## src/rtl/acc_chain_pkg.sv

```systemverilog
// Shared types and constants for the accumulator chain controller.
package acc_chain_pkg;

  typedef enum logic {
    RUN = 1'b0,
    SEL = 1'b1
  } step_state_e;

  localparam int unsigned MAX_STEPS           = 16;
  localparam int unsigned DEFAULT_WDOG_CYCLES = 64;

endpackage : acc_chain_pkg

```

## src/rtl/acc_chain_step_fsm.sv

```systemverilog
// One chain step: RUN while fed by its own multiplier, SEL while it takes
// the previous accumulator's output. sel_o is the registered state.
module acc_chain_step_fsm
  import acc_chain_pkg::*;
(
  input  logic clk_i,
  input  logic rst_ni,
  input  logic clken_i,
  input  logic is_1x1_i,
  input  logic force_run_i,
  input  logic go_i,
  input  logic done_i,
  output logic sel_o
);

  step_state_e state_q, state_d;

  // State register, asynchronously returned to RUN.
  always_ff @(posedge clk_i or negedge rst_ni) begin
    if (!rst_ni) begin
      state_q <= RUN;
    end else begin
      state_q <= state_d;
    end
  end

  // Next state; a simultaneous start and finish while in RUN keeps RUN.
  always_comb begin
    state_d = state_q;
    if (clken_i) begin
      if (is_1x1_i || force_run_i) begin
        state_d = RUN;
      end else begin
        case (state_q)
          RUN:     if (go_i && !done_i) state_d = SEL;
          SEL:     if (done_i) state_d = RUN;
          default: state_d = RUN;
        endcase
      end
    end
  end

  assign sel_o = (state_q == SEL);

endmodule : acc_chain_step_fsm

```

## src/rtl/acc_chain_ctrl.sv

```systemverilog
// Controller for a chain of multiplier/accumulator datapaths: per-step
// hand-off FSMs, freeze/enable generation, chain completion and error flags.
// Optional freeze watchdog compiled in with macro ACC_CHAIN_WDOG_EN.
module acc_chain_ctrl
  import acc_chain_pkg::*;
#(
  parameter int unsigned STEPS       = 3,
  parameter int unsigned WDOG_CYCLES = DEFAULT_WDOG_CYCLES
) (
  input  logic             aclk,
  input  logic             aresetn,
  input  logic             aclken,
  input  logic             is_1x1,
  input  logic [STEPS-1:0] mul_valid,
  input  logic [STEPS-1:0] mul_last,
  input  logic [STEPS-1:0] acc_valid,
  input  logic [STEPS-1:0] acc_last,
  output logic [STEPS-1:0] mux_sel,
  output logic             mul_clken,
  output logic [STEPS-1:0] acc_clken,
  output logic             chain_done,
  output logic             err_overlap
`ifdef ACC_CHAIN_WDOG_EN
  ,output logic            err_wdog
`endif
);

  logic [STEPS-1:0] step_sel;
  logic             freeze;
  logic             force_run;
  logic             multi_sel;
  logic             chain_done_q, chain_done_d;
  logic             err_overlap_q, err_overlap_d;
  logic             unused_mul0;

  // Step 0 never selects its predecessor; its multiplier handshake is unused.
  assign step_sel[0] = 1'b0;
  assign unused_mul0 = mul_valid[0] & mul_last[0];

  for (genvar g = 1; g < STEPS; g++) begin : g_step
    acc_chain_step_fsm u_fsm (
      .clk_i       (aclk),
      .rst_ni      (aresetn),
      .clken_i     (aclken),
      .is_1x1_i    (is_1x1),
      .force_run_i (force_run),
      .go_i        (mul_valid[g] & mul_last[g]),
      .done_i      (acc_valid[g-1] & acc_last[g-1]),
      .sel_o       (step_sel[g])
    );
  end

  assign freeze    = |step_sel;
  assign multi_sel = |(step_sel & (step_sel - STEPS'(1)));
  assign mux_sel   = step_sel;
  assign mul_clken = aclken & ~freeze;
  assign acc_clken = {STEPS{aclken}} & ({STEPS{~freeze}} | step_sel);

  // Completion pulse and sticky overlap flag, next-state terms.
  always_comb begin
    chain_done_d  = aclken & acc_valid[STEPS-1] & acc_last[STEPS-1] & acc_clken[STEPS-1];
    err_overlap_d = err_overlap_q;
    if (aclken && !is_1x1 && multi_sel) begin
      err_overlap_d = 1'b1;
    end
  end

  // Completion pulse and sticky overlap flag registers.
  always_ff @(posedge aclk or negedge aresetn) begin
    if (!aresetn) begin
      chain_done_q  <= 1'b0;
      err_overlap_q <= 1'b0;
    end else begin
      chain_done_q  <= chain_done_d;
      err_overlap_q <= err_overlap_d;
    end
  end

  assign chain_done  = chain_done_q;
  assign err_overlap = err_overlap_q;

`ifdef ACC_CHAIN_WDOG_EN
  logic [15:0] wdog_cnt_q, wdog_cnt_d;
  logic        err_wdog_q, err_wdog_d;
  logic        wdog_hit;

  // The flag rises on the edge the counter reaches the limit; the forced
  // return to RUN follows one cycle later, when the counter holds the limit.
  assign wdog_hit  = (wdog_cnt_q == 16'(WDOG_CYCLES));
  assign force_run = wdog_hit;

  // Watchdog counter and sticky flag, next-state terms.
  always_comb begin
    wdog_cnt_d = wdog_cnt_q;
    err_wdog_d = err_wdog_q;
    if (aclken) begin
      if (!freeze || wdog_hit) begin
        wdog_cnt_d = '0;
      end else begin
        wdog_cnt_d = wdog_cnt_q + 16'd1;
      end
      if (freeze && (wdog_cnt_q == 16'(WDOG_CYCLES - 1))) begin
        err_wdog_d = 1'b1;
      end
    end
  end

  // Watchdog registers.
  always_ff @(posedge aclk or negedge aresetn) begin
    if (!aresetn) begin
      wdog_cnt_q <= '0;
      err_wdog_q <= 1'b0;
    end else begin
      wdog_cnt_q <= wdog_cnt_d;
      err_wdog_q <= err_wdog_d;
    end
  end

  assign err_wdog = err_wdog_q;
`else
  logic unused_wdog;

  assign force_run   = 1'b0;
  assign unused_wdog = (WDOG_CYCLES == 0);
`endif

endmodule : acc_chain_ctrl
```

## config.mk

```make
export PLATFORM = ihp-sg13g2
export DESIGN_NAME = acc_chain_ctrl
export DESIGN_NICKNAME = d
export VERILOG_FILES = /design/src/rtl/acc_chain_pkg.sv /design/src/rtl/acc_chain_step_fsm.sv /design/src/rtl/acc_chain_ctrl.sv
export SDC_FILE = /design/constraint.sdc
export NUM_CORES = 1
export LEC_CHECK = 0
export BUFFER_PORTS_ARGS = -buffer_cell sg13g2_buf_2
export CAP_MARGIN = 25
export CELL_PAD_IN_SITES_DETAIL_PLACEMENT = 1
export CELL_PAD_IN_SITES_GLOBAL_PLACEMENT = 1
export CORE_AREA = 22 22 85 88
export CTS_CLUSTER_DIAMETER = 60
export DETAILED_ROUTE_END_ITERATION = 12
export DIE_AREA = 0 0 107 110
export GPL_TIMING_DRIVEN = 0
export PLACE_DENSITY = 0.35
export SLEW_MARGIN = 15
export SYNTH_ARGS = -nofsm -noshare
export SYNTH_HDL_FRONTEND = slang
export SYNTH_SLANG_ARGS = --single-unit
```

## constraint.sdc

```tcl
create_clock -name aclk -period 1.3 [get_ports aclk]
set_input_delay 0.26 -clock aclk [delete_from_list [all_inputs] [get_ports aclk]]
set_output_delay 0.26 -clock aclk [all_outputs]
set_load 0.02 [all_outputs]
```

# Yosys cells after proc, flatten, opt, wreduce, memory -nomap -nowiden
# Index checks and enable logic that the tools add are counted.
[word_totals] ff_bits=4 out_inout_bits=9 wordCells=36
[classes] add_sub_neg=1 muxes=8 n_bitwise=14 reduce_logical=9
[ops] operator="1-bit bitwise AND" n=8
[ops] operator="3-bit bitwise AND" n=2
[ops] operator="1-bit two-way mux" n=6
[ops] operator="1-bit logical AND" n=4
[ops] operator="1-bit one-hot mux with 2 select lines" n=2
[ops] operator="1-bit zero test" n=3
[ops] operator="1-bit NOT" n=3
[ops] operator="3-bit bitwise OR" n=1
[ops] operator="3-bit OR reduction" n=1
[ops] operator="3-bit by 1-bit subtractor with 3-bit output (second input constant)" n=1
[ops] operator="2-bit OR reduction" n=1

# Logic depth before layout (Yosys ltp)
# Gate-level depths: netlist of run 1.
[logic_depth] word_depth=6 mapped_depth=3 ltp_nobuf=2

# Hierarchy
# A second synthesis of run 1 with hierarchy kept.
[hier_totals] cells_unflattened=28 area_unflattened_um2=419.1
[by_module_without_submodules] module="acc_chain_ctrl" n_inst=1 cells_each=20 area_each_um2=248.6 seq_area_each_um2=98.0
[by_module_without_submodules] module="acc_chain_step_fsm" n_inst=2 cells_each=4 area_each_um2=85.3 seq_area_each_um2=49.0

# Worst setup path before layout of run 1
# No wires, ideal clock.
[synth_timing] path_kind="input-to-output" from="in aclken" to="out acc_clken[0]" arrival_time_ns=0.728 t_required_ns=1.040 setup_slack_ns=0.312 stages=3 path_buffers=1 cell_sequence="inv_1 > nor3_1 > buf_1"
[synth_between] elab_chain_cells=1
[synth_rtl] item="from (decl)" line="acc_chain_ctrl.sv:12" source="input logic aclken,"
[synth_rtl] item="3-bit bitwise AND" line="acc_chain_ctrl.sv:57" source="assign acc_clken = {STEPS{aclken}} & ({STEPS{~freeze}} | step_sel);"
[synth_rtl] item="to (decl)" line="acc_chain_ctrl.sv:20" source="output logic [STEPS-1:0] acc_clken,"
# No other way between the ends.

# Worst setup path after layout of run 1
# Same ends and word-level chain as after synthesis.

==> results of run 1 <==
## how the worst max path moves through the flow
stage	from	to	slack, ns	cells after the start
6_report	aclken	acc_clken[0]	0.32	5
5_1_grt	aclken	acc_clken[0]	0.26	5
4_1_cts	aclken	acc_clken[0]	0.29	5
3_5_place_dp	aclken	acc_clken[0]	0.30	5
3_3_place_gp	aclken	acc_clken[0]	0.30	5
2_1_floorplan	aclken	acc_clken[0]	0.31	3
## per-stage QoR
stage	setup slack [ns]	std cells	utilization (%)
final	0.3193	51	15.18
after global routing	0.2550	51	15.18
after CTS	0.2942	51	15.18
after detailed placement	0.2953	48	14.50
after global placement	0.3026	48	14.50
after floorplan	0.3116	27	-
## cells in the final DEF, fill, tap and decap left out
master / n
inv_1: 4
o21ai_1: 1
dfrbpq_1: 4
tielo: 1
a21o_1: 2
nand2b_1: 2
buf_2: 24
nand3_1: 2
and4_1: 1
a21oi_1: 2
nor3_1: 1
nand2_1: 1
a22oi_1: 2
buf_1: 4
## registers in the layout, indices dropped and copies added (netlist names)
| name | cells |
|---|---|
| chain_done | 1 |
| g_step.u_fsm.sel_o | 2 |
| err_overlap | 1 |
## final cells by class
cell class	instances	area, µm²	share of cell area, %
timing repair buffer	21	190.5	31.07
clock buffer	3	27.22	4.438
multi-input combinational	14	141.5	23.08
sequential	4	196.0	31.95
tie	1	7.258	1.183
inverter	4	21.77	3.550
buffer	4	29.03	4.734
## where the power goes
group | total [mW] | switching, mW | internal, mW
clock network | 0.0750 | 0.0298 | 0.0450
registers | 0.178 | 0.00626 | 0.172
logic | 0.0628 | 0.0322 | 0.0307
## critical path, stage by stage
cell    delay (ns)
buf_2         0.09
inv_1         0.07
nor3_1        0.11
buf_1         0.10
buf_2         0.09
## metal layers
layer / routed length, µm / track usage, %
Metal2: 761 / 3.840
Metal3: 622 / 2.898
Metal4: 0 / 0
Metal5: 0 / 0
## logic make-up (layout without fill, tap and decap cells)
| group | count (synthesis) | in the layout | synth area share (%) |
|---|---|---|---|
| buffers and inverters | 8 | 32 | 12.85 |
| AND/OR/NAND/NOR | 7 | 7 | 16.98 |
| other | 1 | 1 | 1.835 |
| AO/OA/AOI/OAI | 7 | 7 | 18.79 |
| flip-flops | 4 | 4 | 49.55 |
==> results.txt, run 1 <==
Run status -> completed
Fin crit share -> 75.44%
Reg-to-reg setup timing slack -> 0.71 ns
Setup TNS -> 0 ns
Core footprint -> 4041 µm²
Starting DRC count in detailed routing -> 9
CTS buffer count -> 3
I/O Pins -> 25
Max Cap Viol -> 0
Share of cells above drive strength 1 -> 47.06%
Overflow after GRT -> 0
Max-slew violation count -> 0
Post-route ant nets -> 0
Worst slew margin -> 95.28%
Mapped cell area -> 395.5 µm²
Max-fanout violation count -> 0
Data arrival, critical path -> 0.72 ns
Post-synth top area share -> 49.55%
Type of the tightest min-delay check -> flip-flop to flip-flop
Hold slack -> 0.2794 ns
Die Ht -> 110 µm
Synth top cells by count -> buf_1, dfrbpq_1, inv_1
Initial antenna violation count -> 0
Worst hold stages -> 2
Crit start category -> input port
Worst slew pin tran -> 0.1185 ns
Clock skew -> 0.003094 ns
CTS resizes -> 0
Yosys top cell by area -> dfrbpq_1
VDD IR max -> 0.8248 mV
Synth Register Bits -> 4
Setup violations, final -> 0
DR vias -> 223
CTS Buffer Depth -> 2
IO buf count -> 21
Nets -> 69
Leakage -> 210.2 nW
WL/cell -> 27.14 µm
Filler cells -> 330
Reg-to-reg critical path endpoint -> chain_done
Crit. End Element -> primary output
Cell depth of the worst flop-to-flop path -> 2
Final hold viol count -> 0
First-pass GRT wire length -> 1886 µm
Clock Latency Late Sink -> 0.13 ns
Crit path required time -> 1.04 ns
H-Tree Level Count -> 1
Synth Flop Type -> dfrbpq_1
Netlist cell types -> 13
Die W -> 107 µm
Clk sinks -> 4
Hold_sp -> err_overlap
Initial Utilization -> 9.789%
Top area cells in the synthesized netlist -> dfrbpq_1, buf_1, a21o_1, inv_1, a22oi_1
Root Driver -> buf_2
Antenna fix cells -> 0
Largest net degree at the start of global routing -> 8
Routed wire length -> 1384 µm
Tap cells -> 0
GRT Util Overall -> 1.662%
Syn-to-layout area delta -> 55.05%
Drt first pass iters -> 2
Routed vias/inst -> 4.373
Mapped Nets -> 43
Mapped Cells -> 27
Placed Area -> 586.1 µm²
Post-CTS setup buffers -> 0
Power Density -> 514.7 nW/µm²
Hold Path Sink -> err_overlap
Min Clock Period, post-route -> 0.9807 ns
Sequential share of the synthesized area -> 49.55%
RR Startpoint -> g_step[2].u_fsm.sel_o
Post-CTS Hold Fix Bufs -> 0
Fin area -> 613.3 µm²
Placer Congestion -> 0.5004
Row cnt -> 17
Clock-pin slew on the worst setup and hold paths -> 0.03 ns
TritonCTS clock tree -> done
CP Max Fanout -> 7
Die area -> 11770 µm²
Synth warnings -> 1
DR DRC count -> 0
Vias in the first global route -> 263
RSZ-0062 raised after global routing -> false
Syn Area/Cell -> 14.65 µm²
Power consumption -> 0.3157 mW
Highest clock rate -> 1020 MHz
Crit path kind -> input port to primary output
Power figures use the tool's default switching activity.
==> inputs of run 2 (changes only) <==
--- a/config.mk
+++ b/config.mk
@@ -14,7 +14,7 @@
 export DETAILED_ROUTE_END_ITERATION = 12
 export DIE_AREA = 0 0 107 110
 export GPL_TIMING_DRIVEN = 0
-export PLACE_DENSITY = 0.35
+export PLACE_DENSITY = 0.37
 export SLEW_MARGIN = 15
 export SYNTH_ARGS = -nofsm -noshare
 export SYNTH_HDL_FRONTEND = slang
==> constraint.sdc (replaced) <==
create_clock -name aclk -period 0.9 [get_ports aclk]
set_input_delay 0.18 -clock aclk [delete_from_list [all_inputs] [get_ports aclk]]
set_output_delay 0.18 -clock aclk [all_outputs]
set_load 0.02 [all_outputs]
==> run 2 against run 1 <==
Sequential cell count stayed put. First-iteration DRC count decreased by 11%. Global-route usage increased by 0.063 points. Power increased by 45%. Register-to-register slack got worse by 0.42 ns. Sequential power rose by 46%. Clock-buffer cell count unchanged. Critical path type is now flip-flop to primary output. Critical endpoint unchanged. Largest cell class unchanged.
==> results.txt, run 2 (synthesized netlist as in run 1, its figures left out) <==
Worst slack at placement -> 0.03529 ns (-0.2600 ns)
Placer Congestion -> 0.5117 (+2.3%)
Tap cells -> 0 (unchanged)
Worst hold stages -> 2 (unchanged)
Core footprint -> 4041 µm² (unchanged)
WP buf/inv -> 2 (-2)
Routed wire length -> 1387 µm (+0.22%)
H-Tree Level Count -> 1 (unchanged)
VDD IR max -> 4.295 mV (+420%)
Clock-pin slew on the worst setup and hold paths -> 0.03 ns (about the same)
Family with the most delay on the worst path -> flip-flops
I/O Pins -> 25 (unchanged)
Worst slew pin tran -> 0.1249 ns (+0.006430 ns)
Wl on Metal2 -> 664 µm (-13%)
DR DRC count -> 0 (unchanged)
Max-fanout violation count -> 0 (unchanged)
Crit. End Element -> primary output
Crit path required time -> 0.72 ns (-0.32 ns)
Die Ht -> 110 µm (unchanged)
Clock skew -> 0.0002328 ns (-0.002861 ns)
Initial antenna violation count -> 0 (unchanged)
Final hold viol count -> 0 (unchanged)
Slowest cell on crit path -> dfrbpq_1
DR vias -> 232 (+4.0%)
Syn-to-layout area delta -> 57.34%
Data arrival, critical path -> 0.66 ns (-0.06 ns)
Antenna fix cells -> 0 (unchanged)
CP Max Fanout -> 6 (-1)
WL/cell -> 27.20 µm (+0.22%)
Die W -> 107 µm (unchanged)
RSZ-0062 raised after global routing -> false
Setup TNS -> 0 ns (unchanged)
Largest net degree at the start of global routing -> 8 (unchanged)
Nets -> 69 (unchanged)
Crit path kind -> flip-flop to primary output
Worst slew margin -> 95.02% (-0.26 points)
CTS Buffer Depth -> 2 (unchanged)
Largest register FFs -> 2 (unchanged)
CTS resizes -> 1 (+1)
Cell depth of the worst flop-to-flop path -> 2 (unchanged)
Initial Utilization -> 9.789% (unchanged)
Row cnt -> 17 (unchanged)
Vias in the first global route -> 278 (+5.7%)
CTS buffer count -> 3 (unchanged)
Max Cap Viol -> 0 (unchanged)
Type of the tightest min-delay check -> input port to flip-flop
Overflow after GRT -> 0 (unchanged)
Final setup margin -> 0.06410 ns (-0.2552 ns)
Run status -> completed
IO buf count -> 21 (unchanged)
Max-slew violation count -> 0 (unchanged)
Fin crit share -> 92.88%
Metal3 wire length -> 723 µm (+16%)
Share of cells above drive strength 1 -> 50.98% (+3.9 points)
Final Util -> 15.40% (+0.22 points)
Die area -> 11770 µm² (unchanged)
HPWL Detailed -> 1217 µm
Leakage -> 210.4 nW (about the same)
First-pass GRT wire length -> 1929 µm (+2.3%)
CP max stage delay -> 0.23 ns (+0.12 ns)
Min Clock Period, post-route -> 0.8359 ns
Filler cells -> 326 (-1.2%)
Setup violations, final -> 0 (unchanged)
TritonCTS clock tree -> done
Drt first pass iters -> 2 (unchanged)
Starting DRC count in detailed routing -> 8 (-1)
Post-CTS setup buffers -> 0 (unchanged)
Clock Latency Late Sink -> 0.13 ns (about the same)
Crit-path cells -> nor3_2 -> buf_1 -> buf_2
WL Metal4 -> 0 µm (unchanged)
Power Density -> 737.8 nW/µm² (+43%)
Highest clock rate -> 1196 MHz
Post-CTS Hold Fix Bufs -> 0 (unchanged)
Clk sinks -> 4 (unchanged)
Commonest non-fill, non-tap cells in the layout -> buf_2, inv_1, buf_1
Most common cell after layout, fill and taps aside -> buf_2
Post-route ant nets -> 0 (unchanged)
Root Driver -> buf_2
GRT Util Overall -> 1.725% (+0.063 points)
CP Depth -> 3 (-2)
Crit start category -> flip-flop
Routed vias/inst -> 4.549 (+4.0%)
-- run 2: changes by cell type in the layout (fill, tap and decap cells not counted) --
cell and change:
dfrbpq_1 -1, dfrbpq_2 +1, nor3_1 -1, nor3_2 +1
-- run 2: metrics by stage --
stage / hold WS (ns) / cells / instance area [µm²] / power [mW]
finish: 0.2048 / 51 / 622.3 / 0.4592
global route: 0.1923 / 51 / 622.3 / 0.4836
CTS: 0.2012 / 51 / 620.5 / 0.4641
detailed placement: 0.2752 / 48 / 586.1 / 0.3533
global placement: 0.2724 / 48 / 586.1 / 0.3525
floorplan: 0.2588 / 27 / 395.5 / 0.3002
-- run 2: worst paths after layout --
kind | from | slack (ns) | end
worst max register to register | g_step[2].u_fsm.sel_o | 0.29 | chain_done
worst min register to register | err_overlap | 0.28 | err_overlap
min in group asynchronous | aresetn | 0.24 | err_overlap
max in group asynchronous | aresetn | 0.64 | g_step[2].u_fsm.sel_o
worst max-delay path | g_step[2].u_fsm.sel_o | 0.06 | acc_clken[0]
worst min-delay path | acc_valid[2] | 0.20 | chain_done
-- run 2: cell type report --
class | instances | area (µm²) | area share [%]
flip-flops and latches | 4 | 197.8 | 31.78
clock buffers | 3 | 27.22 | 4.373
repair buffers | 21 | 190.5 | 30.61
multi-input cells | 14 | 148.8 | 23.91
tie cells | 1 | 7.258 | 1.166
plain buffers | 4 | 29.03 | 4.665
inverters | 4 | 21.77 | 3.499
-- run 2: power by group --
part / internal (mW) / total (mW) / switching (mW)
Combinational: 0.0452 / 0.0926 / 0.0474
Clock: 0.0649 / 0.107 / 0.0421
Sequential: 0.249 / 0.259 / 0.0101
Total: 0.359 / 0.459 / 0.0996
-- run 2: per-layer routing --
layer / up-vias / GRT usage (%) / part of all wire [%]
Metal1: 140 / - / -
Metal2: 92 / 3.554 / 48
Metal3: 0 / 3.344 / 52
Metal4: 0 / 0 / 0
Metal5: - / 0 / 0
